### src/rtl/sar_logic.sv
// sar_logic: control logic for a 16-bit successive-approximation ADC.
// Sequence: sample the input, then test one bit per comparator strobe from
// the MSB down to the LSB, then publish the result on dout with a done pulse.
// Optional feature macro: SAR_CONTINUOUS_EN adds the cont_mode input. When
// cont_mode is high, a finished conversion goes straight back to sampling.
module sar_logic #(
  parameter int SAMPLE_CYCLES = 4,  // cycles with the sampling switch closed (1..255)
  parameter int COMP_WAIT     = 1   // cycles from strobe to comparator sample (1..15)
) (
  input  logic        clk,
  input  logic        rst,
  input  logic        start,
  input  logic        comp_out,
`ifdef SAR_CONTINUOUS_EN
  input  logic        cont_mode,
`endif
  output logic        samp,
  output logic        comp_trig,
  output logic [15:0] cap_botplate_m,
  output logic [15:0] cap_botplate_d,
  output logic [15:0] dout,
  output logic        busy,
  output logic        done
);

  localparam logic [7:0] SAMP_LOAD = 8'(SAMPLE_CYCLES - 1);
  localparam logic [3:0] WAIT_LOAD = 4'(COMP_WAIT - 1);

  typedef enum logic [2:0] {
    ST_IDLE,
    ST_SAMPLE,
    ST_TRIG,
    ST_WAIT,
    ST_DONE
  } state_e;

  state_e      state_q;
  logic [7:0]  samp_cnt_q;
  logic [3:0]  wait_cnt_q;
  logic [3:0]  bit_idx_q;
  logic [15:0] trial_q;
  logic [15:0] dout_q;
  logic        samp_q;
  logic        comp_trig_q;
  logic        busy_q;
  logic        done_q;

  // Bit-decision helpers: the bit under test, the next lower bit to try,
  // and the trial word with the current bit kept or dropped.
  logic [15:0] bit_mask;
  logic [15:0] next_mask;
  logic [15:0] decided_trial;
  logic        restart;

  assign bit_mask      = 16'h0001 << bit_idx_q;
  assign next_mask     = bit_mask >> 1;  // zero once the LSB has been decided
  assign decided_trial = comp_out ? trial_q : (trial_q & ~bit_mask);

`ifdef SAR_CONTINUOUS_EN
  assign restart = cont_mode;
`else
  assign restart = 1'b0;
`endif

  // Conversion sequencer: state, counters, trial word and all registered outputs.
  always_ff @(posedge clk) begin
    if (rst) begin
      state_q     <= ST_IDLE;
      samp_cnt_q  <= 8'd0;
      wait_cnt_q  <= 4'd0;
      bit_idx_q   <= 4'd15;
      trial_q     <= 16'h0000;
      dout_q      <= 16'h0000;
      samp_q      <= 1'b0;
      comp_trig_q <= 1'b0;
      busy_q      <= 1'b0;
      done_q      <= 1'b0;
    end else begin
      done_q <= 1'b0;
      case (state_q)
        ST_IDLE: begin
          if (start) begin
            state_q    <= ST_SAMPLE;
            samp_q     <= 1'b1;
            busy_q     <= 1'b1;
            samp_cnt_q <= SAMP_LOAD;
          end
        end
        ST_SAMPLE: begin
          if (samp_cnt_q == 8'd0) begin
            // Open the switch and present the MSB trial to the DAC together
            // with the first comparator strobe.
            state_q     <= ST_TRIG;
            samp_q      <= 1'b0;
            trial_q     <= 16'h8000;
            bit_idx_q   <= 4'd15;
            comp_trig_q <= 1'b1;
          end else begin
            samp_cnt_q <= samp_cnt_q - 8'd1;
          end
        end
        ST_TRIG: begin
          state_q     <= ST_WAIT;
          comp_trig_q <= 1'b0;
          wait_cnt_q  <= WAIT_LOAD;
        end
        ST_WAIT: begin
          if (wait_cnt_q == 4'd0) begin
            if (bit_idx_q != 4'd0) begin
              trial_q     <= decided_trial | next_mask;
              bit_idx_q   <= bit_idx_q - 4'd1;
              state_q     <= ST_TRIG;
              comp_trig_q <= 1'b1;
            end else begin
              trial_q <= decided_trial;
              dout_q  <= decided_trial;
              done_q  <= 1'b1;
              state_q <= ST_DONE;
            end
          end else begin
            wait_cnt_q <= wait_cnt_q - 4'd1;
          end
        end
        ST_DONE: begin
          trial_q   <= 16'h0000;
          bit_idx_q <= 4'd15;
          if (restart) begin
            state_q    <= ST_SAMPLE;
            samp_q     <= 1'b1;
            samp_cnt_q <= SAMP_LOAD;
          end else begin
            state_q <= ST_IDLE;
            busy_q  <= 1'b0;
          end
        end
        default: begin
          state_q     <= ST_IDLE;
          trial_q     <= 16'h0000;
          samp_q      <= 1'b0;
          comp_trig_q <= 1'b0;
          busy_q      <= 1'b0;
        end
      endcase
    end
  end

  assign samp           = samp_q;
  assign comp_trig      = comp_trig_q;
  assign cap_botplate_m = trial_q;
  assign cap_botplate_d = ~trial_q;  // differential plate is always the complement
  assign dout           = dout_q;
  assign busy           = busy_q;
  assign done           = done_q;

endmodule

### config.mk
export PLATFORM = ihp-sg13g2
export DESIGN_NAME = sar_logic
export DESIGN_NICKNAME = d
export VERILOG_FILES = /design/src/rtl/sar_logic.sv
export SDC_FILE = /design/constraint.sdc
export NUM_CORES = 1
export LEC_CHECK = 0
export ABC_CLOCK_PERIOD_IN_PS = 1200
export BUFFER_PORTS_ARGS = -buffer_cell sg13g2_buf_2
export CELL_PAD_IN_SITES_DETAIL_PLACEMENT = 1
export CELL_PAD_IN_SITES_GLOBAL_PLACEMENT = 2
export CORE_ASPECT_RATIO = 2
export CORE_MARGIN = 20
export CORE_UTILIZATION = 25
export DETAILED_ROUTE_END_ITERATION = 7
export GPL_TIMING_DRIVEN = 0
export HOLD_SLACK_MARGIN = 0.05
export PLACE_DENSITY = 0.59
export REMOVE_ABC_BUFFERS = 1
export SLEW_MARGIN = 20
export SYNTH_ARGS = -nofsm -noshare
export SYNTH_HDL_FRONTEND = slang
export SYNTH_SLANG_ARGS = --single-unit
### constraint.sdc
create_clock -name clk -period 1.2 [get_ports clk]
set_input_delay 0.06 -clock clk [delete_from_list [all_inputs] [get_ports clk]]
set_output_delay 0.06 -clock clk [all_outputs]
set_load 0.1 [all_outputs]
### ihp-sg13g2_excerpts/config.mk
# Excerpt of ihp-sg13g2/config.mk
# A value set with ?= is a default, which the design's own settings replace.
export DONT_USE_CELLS += \
sg13g2_lgcp_1 \
sg13g2_sighold \
sg13g2_slgcp_1 \
sg13g2_dfrbp_2
export MIN_ROUTING_LAYER    ?= Metal2
export MAX_ROUTING_LAYER    ?= Metal5
### ihp-sg13g2_excerpts/tech.lef
# Excerpt of ihp-sg13g2/lef/sg13g2_tech.lef
LAYER Metal2
  TYPE ROUTING ;
  DIRECTION VERTICAL ;
  PITCH 0.48 ;
  WIDTH 0.20 ;
END Metal2
LAYER Metal3
  TYPE ROUTING ;
  DIRECTION HORIZONTAL ;
  PITCH 0.42 ;
  WIDTH 0.20 ;
END Metal3
LAYER Metal4
  TYPE ROUTING ;
  DIRECTION VERTICAL ;
  PITCH 0.48 ;
  WIDTH 0.20 ;
END Metal4
LAYER Metal5
  TYPE ROUTING ;
  DIRECTION HORIZONTAL ;
  PITCH 0.42 ;
  WIDTH 0.20 ;
END Metal5
# Excerpt of ihp-sg13g2/lef/sg13g2_stdcell.lef
SITE CoreSite
  CLASS CORE ;
  SIZE 0.48 BY 3.78 ;
END CoreSite
### ihp-sg13g2_excerpts/setRC.tcl
# Excerpt of ihp-sg13g2/setRC.tcl
# Resistance in kohm and capacitance in pF, per um of wire. Final timing uses extracted values instead.
set_layer_rc -layer Metal2 -resistance 2.53519E-03 -capacitance 1.69121E-04
set_layer_rc -layer Metal3 -resistance 1.54329E-03 -capacitance 1.82832E-04
set_layer_rc -layer Metal4 -resistance 6.31424E-04 -capacitance 1.66454E-04
set_layer_rc -layer Metal5 -resistance 6.84051E-04 -capacitance 8.57431E-05
set_wire_rc -signal -resistance 2.07259E-03 -capacitance 1.73072E-04
set_wire_rc -clock -resistance 2.48603E-03 -capacitance 1.44812E-04
### ihp-sg13g2_excerpts/cells.lib
/* Parts of the Liberty data used for synthesis and timing (excerpt, values as in the source). It
   holds, for a selection of cell families, the type with the most total area after synthesis (run
   1). Some cells of the worst setup path after layout (run 1) are included. Some of that path's
   arcs have their delay table, with only the index points near the path's slews and loads.
   Everything else is left out. */
/* ihp-sg13g2/lib/sg13g2_stdcell_typ_1p20V_25C.lib */
library (sg13g2_stdcell_typ_1p20V_25C) {
  delay_model : table_lookup;
  capacitive_load_unit (1,pf);
  leakage_power_unit : "1pW";
  time_unit : "1ns";
  voltage_unit : "1V";
  nom_temperature : 25;
  nom_voltage : 1.2;
  operating_conditions (sg13g2_stdcell_typ_1p20V_25C) {
    process : 1;
    temperature : 25;
    voltage : 1.2;
  }
  lu_table_template (TIMING_DELAY_7x7ds1) {
    variable_1 : input_net_transition;
    variable_2 : total_output_net_capacitance;
  }
  cell (sg13g2_a21oi_1) {
    area : 9.072;
    cell_leakage_power : 114.477;
    pin (Y) {
      direction : "output";
      function : "!((A1*A2)+B1)";
    }
    pin (A1) {
      direction : "input";
      capacitance : 0.00301392;
    }
    pin (A2) {
      direction : "input";
      capacitance : 0.00304949;
    }
    pin (B1) {
      direction : "input";
      capacitance : 0.00287829;
    }
  }
  cell (sg13g2_buf_8) {
    area : 23.5872;
    pin (X) {
      direction : "output";
      function : "A";
      timing () {
        related_pin : "A";
        timing_sense : positive_unate;
        timing_type : combinational;
        cell_fall (TIMING_DELAY_7x7ds1) {
          index_1 ("0.0186, 0.0966");
          index_2 ("0.001, 0.1872");
          values ( \
            "0.0630408, 0.128584", \
            "0.100198, 0.166951" \
          );
        }
      }
    }
    pin (A) {
      direction : "input";
      capacitance : 0.00856578;
    }
  }
  cell (sg13g2_dfrbpq_1) {
    area : 48.9888;
    cell_leakage_power : 510.516;
    pin (Q) {
      direction : "output";
      function : "IQ";
    }
    pin (CLK) {
      direction : "input";
      capacitance : 0.00276968;
    }
    pin (D) {
      direction : "input";
      capacitance : 0.00141962;
    }
    pin (RESET_B) {
      direction : "input";
      capacitance : 0.00508666;
    }
    ff (IQ,IQN) {
      clear : "RESET_B'";
      clocked_on : "CLK";
      next_state : "D";
    }
  }
  cell (sg13g2_dfrbpq_2) {
    area : 50.8032;
    pin (Q) {
      direction : "output";
      function : "IQ";
      timing () {
        related_pin : "CLK";
        timing_sense : non_unate;
        timing_type : rising_edge;
        cell_fall (TIMING_DELAY_7x7ds1) {
          index_1 ("0.0186, 0.0966, 0.174");
          index_2 ("0.001, 0.0468, 0.078");
          values ( \
            "0.166796, 0.229169, 0.264228", \
            "0.204373, 0.266674, 0.301771", \
            "0.229688, 0.291984, 0.327085" \
          );
        }
      }
    }
    pin (CLK) {
      direction : "input";
      capacitance : 0.00277906;
    }
    pin (D) {
      direction : "input";
      capacitance : 0.00142328;
    }
    pin (RESET_B) {
      direction : "input";
      capacitance : 0.00513072;
    }
    ff (IQ,IQN) {
      clear : "RESET_B'";
      clocked_on : "CLK";
      next_state : "D";
    }
  }
  cell (sg13g2_nand2_1) {
    area : 7.2576;
    cell_leakage_power : 81.2456;
    pin (Y) {
      direction : "output";
      function : "!(A*B)";
    }
    pin (A) {
      direction : "input";
      capacitance : 0.00288593;
    }
    pin (B) {
      direction : "input";
      capacitance : 0.00297812;
    }
  }
  cell (sg13g2_nor2_1) {
    area : 7.2576;
    cell_leakage_power : 82.9235;
    pin (Y) {
      direction : "output";
      function : "!(A+B)";
    }
    pin (A) {
      direction : "input";
      capacitance : 0.00304068;
    }
    pin (B) {
      direction : "input";
      capacitance : 0.00291906;
    }
  }
  cell (sg13g2_nor2b_1) {
    area : 9.072;
    pin (Y) {
      direction : "output";
      function : "!(A+!B_N)";
      timing () {
        related_pin : "B_N";
        timing_sense : positive_unate;
        timing_type : combinational;
        cell_rise (TIMING_DELAY_7x7ds1) {
          index_1 ("0.0186, 0.0966");
          index_2 ("0.001, 0.0234");
          values ( \
            "0.0718906, 0.203199", \
            "0.105429, 0.236985" \
          );
        }
      }
    }
    pin (A) {
      direction : "input";
      capacitance : 0.00292348;
    }
    pin (B_N) {
      direction : "input";
      capacitance : 0.00226593;
    }
  }
  cell (sg13g2_o21ai_1) {
    area : 9.072;
    cell_leakage_power : 126.64;
    pin (Y) {
      direction : "output";
      function : "!((A1+A2)*B1)";
    }
    pin (A1) {
      direction : "input";
      capacitance : 0.00337155;
    }
    pin (A2) {
      direction : "input";
      capacitance : 0.0033406;
    }
    pin (B1) {
      direction : "input";
      capacitance : 0.00320963;
    }
  }
  cell (sg13g2_or3_2) {
    area : 14.5152;
    pin (X) {
      direction : "output";
      function : "(A+B+C)";
      timing () {
        related_pin : "B";
        timing_sense : positive_unate;
        timing_type : combinational;
        cell_fall (TIMING_DELAY_7x7ds1) {
          index_1 ("0.0186, 0.0966");
          index_2 ("0.001, 0.0468, 0.078");
          values ( \
            "0.162252, 0.253196, 0.29382", \
            "0.19095, 0.282222, 0.323342" \
          );
        }
      }
    }
    pin (A) {
      direction : "input";
      capacitance : 0.00258569;
    }
    pin (B) {
      direction : "input";
      capacitance : 0.00252154;
    }
    pin (C) {
      direction : "input";
      capacitance : 0.00239671;
    }
  }
}
# Use of the excerpt's cells after synthesis (run 1)
synth_cells_by_type:
  columns: ["lib_cell", "n", "area_um2"]
  rows:
  - ["dfrbpq_1", 55, 2694.4]
  - ["a21oi_1", 43, 390.1]
  - ["nand2_1", 52, 377.4]
  - ["o21ai_1", 24, 217.7]
  - ["nor2_1", 29, 210.5]
  - ["nor2b_1", 8, 72.6]
  - ["buf_8", 3, 70.8]
  - ["or3_2", 2, 29.0]
  - ["other types (26)", 162, 1581.9]
  - ["all cells", 378, 5644.3]

# Cell delays on the worst setup path of the routed design (run 1)
# With extracted wires. A load is pins plus wire; the timer also models wire resistance, so a delay can differ from the table's value at that load.
layout_launch:
  kind: "flip-flop to flip-flop"
  launch_clock_arrival_ns: 0.1830
layout_arcs:
  columns: ["lib_cell", "pins", "edges", "input_wire_delay_ns", "input_slew_ns", "load_pF", "cell_delay_ns", "out_arrival_ns"]
  rows:
  - ["dfrbpq_2", "CLK -> Q", "rise -> fall", 0.0000, 0.0363, 0.0170, 0.1970, 0.3800]
  - ["buf_8", "A -> X", "fall -> fall", 0.0003, 0.0389, 0.0321, 0.0835, 0.4637]
  - ["or4_1", "A -> X", "fall -> fall", 0.0009, 0.0274, 0.0147, 0.2425, 0.7071]
  - ["or3_2", "B -> X", "fall -> fall", 0.0001, 0.0798, 0.0350, 0.2522, 0.9593]
  - ["buf_8", "A -> X", "fall -> fall", 0.0002, 0.0932, 0.0355, 0.1108, 1.0703]
  - ["o21ai_1", "A2 -> Y", "fall -> rise", 0.0006, 0.0303, 0.0027, 0.0752, 1.1462]
  - ["nor2b_1", "B_N -> Y", "rise -> rise", 0.0000, 0.0704, 0.0018, 0.0989, 1.2451]
layout_path_end:
  arrival_ns: 1.2451
  required_time_ns: 1.2565
  slack_ns: 0.0114

==> results by group, run 1 <==
Outcome
  • Outcome: completed

Timing
  • Max-fanout violation count: 0
  • RSZ-0062 raised after global routing: true
  • Minimum clock period after layout: 1.189 ns
  • Hold Vio Cnt, Final: 0
  • Fmax: 0.8414 GHz
  • Setup Viol. Count Final: 0
  • Slew Limit Headroom: 0.8794
  • Worst slew pin tran: 0.3023 ns
  • Hold slack: 0.1285 ns
  • Count of pins over their slew limit: 0
  • Final period util: 0.9905
  • Post-Route Skew: 0.004027 ns

Critical path
  • Critical path's slowest cell: or3_2
  • Crit path cell chain: buf_8, or4_1, or3_2, buf_8, o21ai_1, nor2b_1
  • CP peak stage delay: 0.25 ns
  • Required @ worst endpoint: 1.26 ns
  • Crit-path max FO: 7
  • Worst setup SP type: register
  • Delay-heaviest family, CP: simple AND/OR/NAND/NOR gates
  • Cell repeated most along the worst path: buf_8
  • Setup CP Type: reg2reg
  • Crit path DAT: 1.25 ns
  • Critical path buffers and inverters: 2
  • Critical Path Sink Type: register

Logic synthesis
  • Mapped Avg Cell Area: 14.93 um^2
  • Yosys reg bits: 55
  • YS warnings: 1
  • Mapped Area: 5645 um^2
  • Mapped Cells: 378
  • Post-synthesis sequential area ratio: 0.4774
  • Netlist cell types: 34

Power and ir drop
  • Lkg Pwr: 889.8 nW
  • VDD IR-drop max: 0.006913 V
  • Pwr dens: 574.4 nW/um^2
  • Tot Pwr: 4.344 mW

Clock tree
  • CTS Sinks: 55
  • CTS Hold Bufs: 0
  • Reg clk slew, reported paths: 0.04 ns
  • Maximum clock insertion buffer count: 2
  • H-Tree Depth: 3
  • CTS tree: built
  • Worst skew pair latency: 0.18 ns
  • Total CTS buffers: 9
  • CTS Root Cell: buf_8

Floorplan
  • IO Count: 56
  • DIE AREA: 36,930 um^2
  • Die Width: 146.3 um
  • Core area: 22,050 um^2
  • Die Y: 252.5 um
  • Initial Utilization: 0.2559
  • Rows: 55
  • N_taps: 0

Detailed routing
  • DR top layer: Metal4
  • Initial DRT Pass Iterations: 4
  • Antenna-violating nets left: 0
  • Remaining DRCs: 0
  • Metal2 WL: 9578 um
  • Routed WL: 15,740 um
  • Vias/cell: 5.616
  • Via count: 3,111
  • Metal4 wire length: 456 um
  • DR WL/cell: 28.42 um
  • DRT iter0 DRCs: 189
  • WL Metal3: 5708 um

Placement
  • Cell Area, Placed: 6481 um^2
  • IO buf count: 55
  • Routability cong.: 0.4829
  • Post-DP HPWL: 11,970 um
  • Placed cells: 492

GRT
  • Total global routing overflow: 0
  • Largest net degree at the start of global routing: 9
  • GRT Util Overall: 0.05883
  • Vias in the first global route: 3,140
  • Wire length of the first global-routing pass: 23,700 um
  • Initial antenna violation count: 0

Min path
  • Worst min path class: in2reg

Layout
  • Fin util: 0.3429
  • Layout Cells excl Fill: 554
  • Layout cell share with drive strength beyond 1: 0.2708
  • # fillers: 1,652
  • Nets: 559
  • Area growth from synthesis to layout: 33.98%
  • ANT cells: 0
  • Final instance area: 7562 um^2

Run
  • Max cap viols: 0
-- routing by layer --
metal | GRT usage | vias up
Metal5 | 0 | -
Metal4 | 0.0007367 | 0
Metal3 | 0.07574 | 52
Metal2 | 0.1701 | 1421
Metal1 | - | 1638
-- synth_stat cells --
library cell / n / area share
dfrbpq_1: 55 / 0.48
nand2_1: 52 / 0.067
a21oi_1: 43 / 0.069
nor2_1: 29 / 0.037
inv_1: 27 / 0.026
o21ai_1: 24 / 0.039
nand3_1: 20 / 0.032
a21o_1: 14 / 0.032
nand2b_1: 13 / 0.021
nor3_1: 13 / 0.021
buf_1: 11 / 0.014
nor2b_1: 8 / 0.013
nor4_1: 8 / 0.015
a22oi_1: 7 / 0.013
buf_2: 7 / 0.011
and2_1: 5 / 0.0080
nand3b_1: 5 / 0.011
nand4_1: 5 / 0.0096
buf_4: 4 / 0.010
a221oi_1: 3 / 0.0077
buf_8: 3 / 0.013
nor3_2: 3 / 0.0087
or2_1: 3 / 0.0048
or4_1: 3 / 0.0077
and3_1: 2 / 0.0045
nor2_2: 2 / 0.0039
or3_2: 2 / 0.0051
mux2_1: 1 / 0.0032
mux2_2: 1 / 0.0035
nand2_2: 1 / 0.0019
nor4_2: 1 / 0.0039
or2_2: 1 / 0.0019
or3_1: 1 / 0.0023
tiehi: 1 / 0.0013
-- area by class of cell --
cell class	count	area, um^2	area share
Clock inverter	1	5.443	0.0007198
Inverter	27	147.0	0.01943
Timing Repair Buffer	137	1412	0.1867
Clock buffer	9	212.3	0.02807
Multi-Input combinational cell	270	2671	0.3532
Tie cell	55	399.2	0.05278
Sequential cell	55	2716	0.3592
-- stage by stage --
stage | TNS [ns] | setup WS [ns]
after floorplan | -1.650 | -0.2989
after global placement | -13.33 | -0.5315
after detailed placement | -19.37 | -0.6972
after CTS | -0.05299 | -0.01645
after global routing | -0.5894 | -0.05422
final | 0 | 0.01144
-- timing repair --
item,CTS,global route
pin swaps,19,21
setup endpoints to repair,49,41
setup buffers,26,30
resized for setup,47,43
-- power breakdown --
part / internal (mW) / switching [mW]
sequential: 2.54 / 0.0337
combinational: 0.241 / 0.485
clock: 0.556 / 0.484
total: 3.34 / 1.00
-- worst min-delay path, stage by stage --
cell and delay, ns:
buf_2 0.07, nand2_2 0.07, a21oi_1 0.07
-- cell families after synthesis --
| group | after synthesis | share of synthesized area |
|---|---|---|
| compound gates | 91 | 0.1604 |
| buf+inv | 52 | 0.07426 |
| flops | 55 | 0.4774 |
| mux | 2 | 0.006751 |
| other cells | 1 | 0.001286 |
| simple gates | 177 | 0.2800 |
-- state kept, by name, indices dropped and copies added, names as in the netlist --
name / count
done: 1
cap_botplate_m: 16
bit_idx_q: 4
wait_cnt_q: 4
comp_trig: 1
dout: 16
samp_cnt_q: 8
busy: 1
state_q: 3
samp: 1
-- placed cells by master, fill, tap and decap left out, drive strengths merged, types with 7 or more instances in the layout --
cell,count
a21o,14
a21oi,43
a22oi,7
buf,146
dfrbpq,55
inv,28
nand2,53
nand2b,13
nand3,20
nor2,31
nor2b,8
nor3,16
nor4,9
o21ai,24
tiehi,55
-- path summary, 6_finish.rpt --
kind                                   start       end  slack [ns]  cells after the start
worst max-delay path            bit_idx_q[2]   dout[5]        0.01                      6
worst min-delay path                   start      samp        0.13                      3
worst max register to register  bit_idx_q[2]   dout[5]        0.01                      6
worst min register to register      dout[10]  dout[10]        0.29                      2
Power figures use the tool's default switching activity.
==> run 2: changes to the inputs <==
--- a/config.mk
+++ b/config.mk
@@ -15,7 +15,7 @@
 export DETAILED_ROUTE_END_ITERATION = 7
 export GPL_TIMING_DRIVEN = 0
 export HOLD_SLACK_MARGIN = 0.05
-export PLACE_DENSITY = 0.59
+export PLACE_DENSITY = 0.56
 export REMOVE_ABC_BUFFERS = 1
 export SLEW_MARGIN = 20
 export SYNTH_ARGS = -nofsm -noshare
==> constraint.sdc (replaced) <==
create_clock -name clk -period 1.2 [get_ports clk]
set_input_delay 0.06 -clock clk [delete_from_list [all_inputs] [get_ports clk]]
set_output_delay 0.06 -clock clk [all_outputs]
set_load 0.02 [all_outputs]
==> run 2 against run 1 <==
Net effect: the flow now finishes with violations (setup timing); maximum frequency fell by 6.7%; clock power hardly changed; total power is 1.4% lower; highest routed layer is now Metal5; clock-buffer cell count stayed put; worst hold slack lost 0.0031 ns; design area up 0.43%; register-to-register slack worse by 0.09 ns; wire length increased by 1.6%; sequential cell count unchanged; critical path type unchanged; sequential share of layout area decreased by 0.18 points; sequential power hardly changed.
==> results by group, run 2 (synthesis gave the netlist of run 1 again) <==
Floorplan
  • Rows: 55 (unchanged)
  • Initial Utilization: 0.2559 (unchanged)
  • Die Width: 146.3 um (unchanged)
  • Die Y: 252.5 um (unchanged)
  • Core area: 22,050 um^2 (unchanged)
  • DIE AREA: 36,930 um^2 (unchanged)
  • IO Count: 56 (unchanged)
  • N_taps: 0 (unchanged)

Outcome
  • Failing checks: setup timing
  • Outcome: finished, violations left

Timing
  • Worst slew pin tran: 0.2889 ns (-0.01338 ns)
  • Final period util: 1.062 (+0.07151)
  • Setup WS post-layout: -0.07437 ns (-0.08581 ns)
  • Slew Limit Headroom: 0.8848 (+0.005337)
  • Count of pins over their slew limit: 0 (unchanged)
  • Hold slack: 0.1253 ns (-0.003144 ns)
  • RSZ-0062 raised after global routing: true
  • Minimum clock period after layout: 1.274 ns (+0.08581 ns)
  • Post-Route Skew: 0.003400 ns (-0.0006274 ns)
  • Max-fanout violation count: 0 (unchanged)
  • Hold Vio Cnt, Final: 0 (unchanged)
  • TNS Setup: -0.7670 ns (-0.7670 ns)
  • Fmax: 0.7847 GHz (-6.7%)
  • Setup Viol. Count Final: 22 (+22)

Layout
  • ANT cells: 0 (unchanged)
  • Most common cell after layout, fill and taps aside: buf_2
  • Nets: 557 (-0.36%)
  • Area growth from synthesis to layout: 34.55%
  • Layout cell share with drive strength beyond 1: 0.2862 (+0.01547)
  • Fin util: 0.3444 (+0.001481)
  • Commonest non-fill, non-tap cells in the layout: buf_2 (64), tiehi (55), buf_1 (47)

Critical path
  • Worst setup SP type: register
  • Required @ worst endpoint: 1.25 ns (about the same)
  • Setup CP Type: reg2reg
  • Critical Path Sink Type: register
  • Crit path cell chain: buf_8, nand3b_1, buf_4, buf_2, buf_2, or3_2, buf_1, a21oi_2, nor2_1, a21oi_1
  • Cell repeated most along the worst path: buf_2
  • Crit path DAT: 1.33 ns (+0.08 ns)
  • Critical path's slowest cell: or3_2
  • Crit-path max FO: 6 (-1)
  • CP peak stage delay: 0.21 ns (-0.04 ns)
  • Worst R2R Path Depth: 10 (+4)

GRT
  • Largest net degree at the start of global routing: 9 (unchanged)
  • Wire length of the first global-routing pass: 23,850 um (+0.67%)
  • GRT Util Overall: 0.05923 (+0.0004027)
  • Initial antenna violation count: 0 (unchanged)
  • Vias in the first global route: 3,135 (-0.16%)
  • Total global routing overflow: 0 (unchanged)

Clock tree
  • Worst skew pair latency: 0.18 ns (about the same)
  • Total CTS buffers: 9 (unchanged)
  • CTS tree: built
  • Reg clk slew, reported paths: 0.03 ns (about the same)
  • CTS Sinks: 55 (unchanged)
  • Maximum clock insertion buffer count: 2 (unchanged)
  • H-Tree Depth: 3 (unchanged)
  • CTS Root Cell: buf_8
  • CTS Hold Bufs: 0 (unchanged)

Placement
  • Pre-CTS setup slack: -0.6122 ns (+0.08497 ns)
  • IO buf count: 55 (unchanged)
  • Routability cong.: 0.4907 (+1.6%)
  • Post-DP HPWL: 12,190 um (+1.9%)

Detailed routing
  • Via count: 3,160 (+1.6%)
  • DRT iter0 DRCs: 107 (-43%)
  • Initial DRT Pass Iterations: 4 (unchanged)
  • Routed WL: 15,990 um (+1.6%)
  • DR WL/cell: 28.97 um (+1.9%)
  • Remaining DRCs: 0 (unchanged)
  • Vias/cell: 5.725 (+1.9%)
  • Antenna-violating nets left: 0 (unchanged)

Power and ir drop
  • Lkg Pwr: 893.7 nW (+0.43%)
  • VDD IR-drop max: 0.008418 V (+22%)
  • Pwr dens: 563.8 nW/um^2 (-1.8%)

Min path
  • Worst min path class: in2reg
  • Worst Hold Depth: 3 (unchanged)

Run
  • Max cap viols: 0 (unchanged)
run 2: cell count changes in the layout (fill, tap and decap cells not counted), sizes merged:
cell | previous run | this run
buf | 146 | 144
run 2: layout make-up:
type                            instances  area (um^2)
Clock inverter                          1        5.443
Timing Repair Buffer                  135         1424
Inverter                               27        148.8
Fill cell                            1637        14460
Clock buffer                            9        212.3
Multi-Input combinational cell        270         2691
Sequential cell                        55         2714
Tie cell                               55        399.2
run 2: per-stage QoR:
stage	area, um^2	instances	power [mW]
2_1_floorplan	5764	407	2.891
3_3_place_gp	6263	462	3.057
3_5_place_dp	6481	492	3.096
4_1_cts	7127	530	4.247
5_1_grt	7595	552	4.470
6_report	7595	552	4.282
run 2: final timing paths:
path | start | to | slack, ns
min reg2reg | dout[14] | dout[14] | 0.29
min | start | samp | 0.13
max reg2reg | state_q[0] | cap_botplate_m[11] | -0.07
max | state_q[0] | cap_botplate_m[11] | -0.07
run 2: what timing repair did:
item                                    4_1_cts  5_1_grt
cloned                                        0        0
setup buffers                                31       23
endpoints found under the setup margin       47       41
pin swaps                                    18       18
resized for setup                            51       52
run 2: per-layer routing:
metal / share of wire / global-route usage / routed length [um] / up-vias
Metal3: 0.35 / 0.07356 / 5544 / 49
Metal1: - / - / - / 1635
Metal4: 0.014 / 0.001105 / 220 / 4
Metal2: 0.64 / 0.1744 / 10210 / 1472
Metal5: 0.00081 / 0 / 13 / -
run 2: worst max-delay path: cells and delay by family, from the launching register on:
| kind | cells | cell delay [ns] |
|---|---|---|
| AOI/OAI and AO/OA | 2 | 0.13 |
| buffers and inverters | 5 | 0.47 |
| DFF | 1 | 0.19 |
| and+or+nand+nor | 3 | 0.36 |
run 2: report_power, final:
group / internal (mW) / switching [mW]
clock: 0.556 / 0.490
sequential: 2.54 / 0.0338
combinational: 0.270 / 0.390
==> run 3: changes to the inputs <==
--- a/config.mk
+++ b/config.mk
@@ -5,6 +5,7 @@
 export SDC_FILE = /design/constraint.sdc
 export NUM_CORES = 1
 export LEC_CHECK = 0
+export ABC_AREA = 1
 export ABC_CLOCK_PERIOD_IN_PS = 1200
 export BUFFER_PORTS_ARGS = -buffer_cell sg13g2_buf_2
 export CELL_PAD_IN_SITES_DETAIL_PLACEMENT = 1
@@ -15,7 +16,7 @@
 export DETAILED_ROUTE_END_ITERATION = 7
 export GPL_TIMING_DRIVEN = 0
 export HOLD_SLACK_MARGIN = 0.05
-export PLACE_DENSITY = 0.56
+export PLACE_DENSITY = 0.57
 export REMOVE_ABC_BUFFERS = 1
 export SLEW_MARGIN = 20
 export SYNTH_ARGS = -nofsm -noshare
==> run 3 against run 2 <==
Net effect: the flow still finishes with violations (setup timing); wire length decreased by 6.0%; first-iteration DRC count increased by 11%; clock-buffer cell count unchanged; global-route usage increased by 0.18 points; combinational power increased by 71%; worst setup slack got worse by 0.14 ns; largest cell class unchanged.
==> results by group, run 3 <==
Detailed routing
  • Antenna-violating nets left: 0 (unchanged)
  • Metal2 WL: 9116 um (-11%)
  • Metal4 wire length: 579 um (+160%)
  • Initial DRT Pass Iterations: 4 (unchanged)
  • WL Metal3: 5335 um (-3.8%)
  • DR WL/cell: 28.79 um (-0.60%)
  • Routed WL: 15,030 um (-6.0%)
  • DR top layer: Metal4
  • Vias/cell: 5.498 (-4.0%)
  • DRT iter0 DRCs: 119 (+11%)
  • Via count: 2,870 (-9.2%)
  • Remaining DRCs: 0 (unchanged)

Power and ir drop
  • Pint: 3.649 mW (+8.3%)
  • Psw: 1.217 mW (+33%)
  • Lkg Pwr: 810.2 nW (-9.3%)
  • Clk pwr share: 0.215 (-0.029)
  • Pwr dens: 671.5 nW/um^2 (+19%)
  • VDD IR-drop max: 0.006252 V (-26%)
  • Sw Ratio: 0.2501 (+0.03674)
  • Flop pwr share: 0.552 (-0.049)
  • Combinational Power Share: 0.233 (+0.079)

Placement
  • Routability cong.: 0.5199 (+6.0%)
  • IO buf count: 55 (unchanged)
  • Placed cells: 468 (-4.9%)
  • Post-DP HPWL: 11,280 um (-7.5%)

Logic synthesis
  • Most common flop cell mapped by yosys: dfrbpq_1
  • Mapped Avg Cell Area: 14.95 um^2 (+0.10%)
  • Ranking of synthesized cells by area: dfrbpq_1 (52%), o21ai_1 (9.2%), a21oi_1 (7.2%), inv_1 (5.7%), nand2_1 (5.6%)
  • Post-synthesis sequential area ratio: 0.5180 (+0.04060)
  • Synth cell count leaders: dfrbpq_1 (55), inv_1 (54), o21ai_1 (53)
  • Yosys reg bits: 55 (unchanged)
  • YS warnings: 1 (unchanged)
  • Mapped Cells: 348 (-7.9%)
  • Netlist cell types: 26 (-24%)
  • Yosys top cell area share: 0.5180 (+0.04060)
  • Largest area contributor in the netlist: dfrbpq_1
  • Mapped Area: 5202 um^2 (-7.8%)
  • Count leader, synth: dfrbpq_1

Floorplan
  • Die Y: 244.0 um (-3.4%)
  • Rows: 53 (-3.6%)
  • IO Count: 56 (unchanged)
  • Initial Utilization: 0.2552 (-0.0007820)
  • N_taps: 0 (unchanged)
  • Core area: 20,390 um^2 (-7.6%)
  • Die Width: 142 um (-2.9%)
  • DIE AREA: 34,650 um^2 (-6.2%)

Critical path
  • Required @ worst endpoint: 1.26 ns (about the same)
  • Crit-path max FO: 4 (-2)
  • Worst setup SP type: register
  • Critical Path Sink Type: register
  • Crit path DAT: 1.47 ns (+0.14 ns)
  • Setup CP Type: reg2reg

Layout
  • Fin util: 0.3555 (+0.01108)
  • Layout cell share with drive strength beyond 1: 0.2739 (-0.01229)
  • Area growth from synthesis to layout: 39.31%
  • Commonest non-fill, non-tap cells in the layout: buf_2 (60), tiehi (55), o21ai_1 (53)
  • # fillers: 1,525 (-6.8%)
  • Most common cell after layout, fill and taps aside: buf_2
  • Nets: 527 (-5.4%)
  • Layout Cells excl Fill: 522 (-5.4%)
  • ANT cells: 0 (unchanged)

Timing
  • Final period util: 1.175 (+0.1132)
  • Slew Limit Headroom: 0.8557 (-0.02905)
  • Count of pins over their slew limit: 0 (unchanged)
  • Hold Vio Cnt, Final: 0 (unchanged)
  • RSZ-0062 raised after global routing: true
  • Post-Route Skew: 0.005094 ns (+0.001694 ns)
  • Minimum clock period after layout: 1.410 ns (+0.1359 ns)
  • Worst slew pin tran: 0.3618 ns (+0.07284 ns)
  • Max-fanout violation count: 0 (unchanged)
  • Setup WS post-layout: -0.2103 ns (-0.1359 ns)
  • Setup Viol. Count Final: 47 (+110%)
  • Fmax: 0.7091 GHz (-9.6%)

Clock tree
  • H-Tree Depth: 3 (unchanged)
  • CTS tree: built
  • Total CTS buffers: 9 (unchanged)
  • Maximum clock insertion buffer count: 2 (unchanged)
  • CTS Sinks: 55 (unchanged)
  • Worst skew pair latency: 0.18 ns (about the same)
  • CTS Root Cell: buf_8
  • Reg clk slew, reported paths: 0.03 ns (about the same)

GRT
  • Vias in the first global route: 2,993 (-4.5%)
  • Initial antenna violation count: 0 (unchanged)
  • Largest net degree at the start of global routing: 9 (unchanged)
  • Wire length of the first global-routing pass: 22,360 um (-6.2%)
  • GRT Util Overall: 0.06099 (+0.001758)
  • Total global routing overflow: 0 (unchanged)

Outcome
  • Failing checks: setup timing
  • Outcome: finished, violations left

Min path
  • Worst min path class: in2reg

Run
  • Max cap viols: 0 (unchanged)
run 3: cell count changes after synthesis, moves of 8 or more:
cell      delta
o21ai_1     +29
inv_1       +27
nand4_1     +17
nand2_1     -12
a21o_1      -11
nand2b_1     -8
nand3_1      -8
nor2_1       -8
nor2b_1      -8
run 3: path summary, 6_finish.rpt:
kind	depth (start not counted)	slack, ns	end	from
min reg2reg	2	0.29	dout[0]	dout[0]
max reg2reg	11	-0.21	bit_idx_q[0]	samp_cnt_q[0]
min	3	0.11	state_q[0]	start
max	11	-0.21	bit_idx_q[0]	samp_cnt_q[0]
run 3: power by group through the flow:
stage,clock network [mW],registers [mW],logic [mW]
2_1_floorplan,0,2.72,0.424
3_3_place_gp,0,2.74,0.632
3_5_place_dp,0,2.71,0.718
4_1_cts,1.08,2.69,1.05
5_1_grt,1.16,2.69,1.25
6_report,1.04,2.69,1.13
run 3: kinds of logic (layout without fill, tap and decap cells):
| group | after synthesis | in the layout | share of synthesized area |
|---|---|---|---|
| XOR/XNOR | 1 | 1 | 0.002790 |
| flip-flops | 55 | 55 | 0.5180 |
| AND/OR/NAND/NOR | 122 | 122 | 0.2061 |
| other | 1 | 55 | 0.001395 |
| AO/OA/AOI/OAI | 98 | 98 | 0.1740 |
| buffers and inverters | 71 | 191 | 0.09766 |
run 3: layer usage:
layer / vias up / global-route usage
Metal1: 1518 / -
Metal2: 1303 / 0.1798
Metal3: 49 / 0.07649
Metal4: 0 / 0
Metal5: - / 0
run 3: stage by stage:
stage               worst slack [ns]  total power, mW  hold WS, ns  setup TNS (ns)  instance area, um^2
detailed placement           -0.8714            3.427       0.2172          -31.32                 6082
finish                       -0.2103            4.866       0.1066          -5.894                 7247
floorplan                    -0.6369            3.144       0.1127          -10.89                 5387
global route                 -0.3187            5.098       0.1007          -10.65                 7247
CTS                          -0.3128            4.821      0.09489          -7.554                 7014
global placement              -1.515            3.372       0.2803          -38.34                 5886
run 3: cell type report:
type	instances	area (um^2)	share of cell area
clock inverters	1	5.443	0.0007511
multi-input cells	221	2152	0.2969
tie cells	55	399.2	0.05508
flip-flops and latches	55	2705	0.3733
clock buffers	9	212.3	0.02929
inverters	55	348.4	0.04807
repair buffers	126	1424	0.1965
run 3: worst max-delay path, cell delays in order, from the launching register on:
cell,delay (ns)
dfrbpq_2,0.19
nor2_2,0.07
nand3_1,0.18
nor3_2,0.12
nand3_1,0.14
buf_1,0.11
nand2_2,0.05
buf_8,0.09
nand4_1,0.10
buf_4,0.13
nand2_2,0.03
nand3_1,0.08
run 3: timing repair:
action,4_1_cts,5_1_grt
hold buffers,1,0
hold endpoints to repair,2,0
pin swaps,17,19
resized for setup,88,21
cloned,0,0
setup buffers,30,26
setup endpoints to repair,52,50
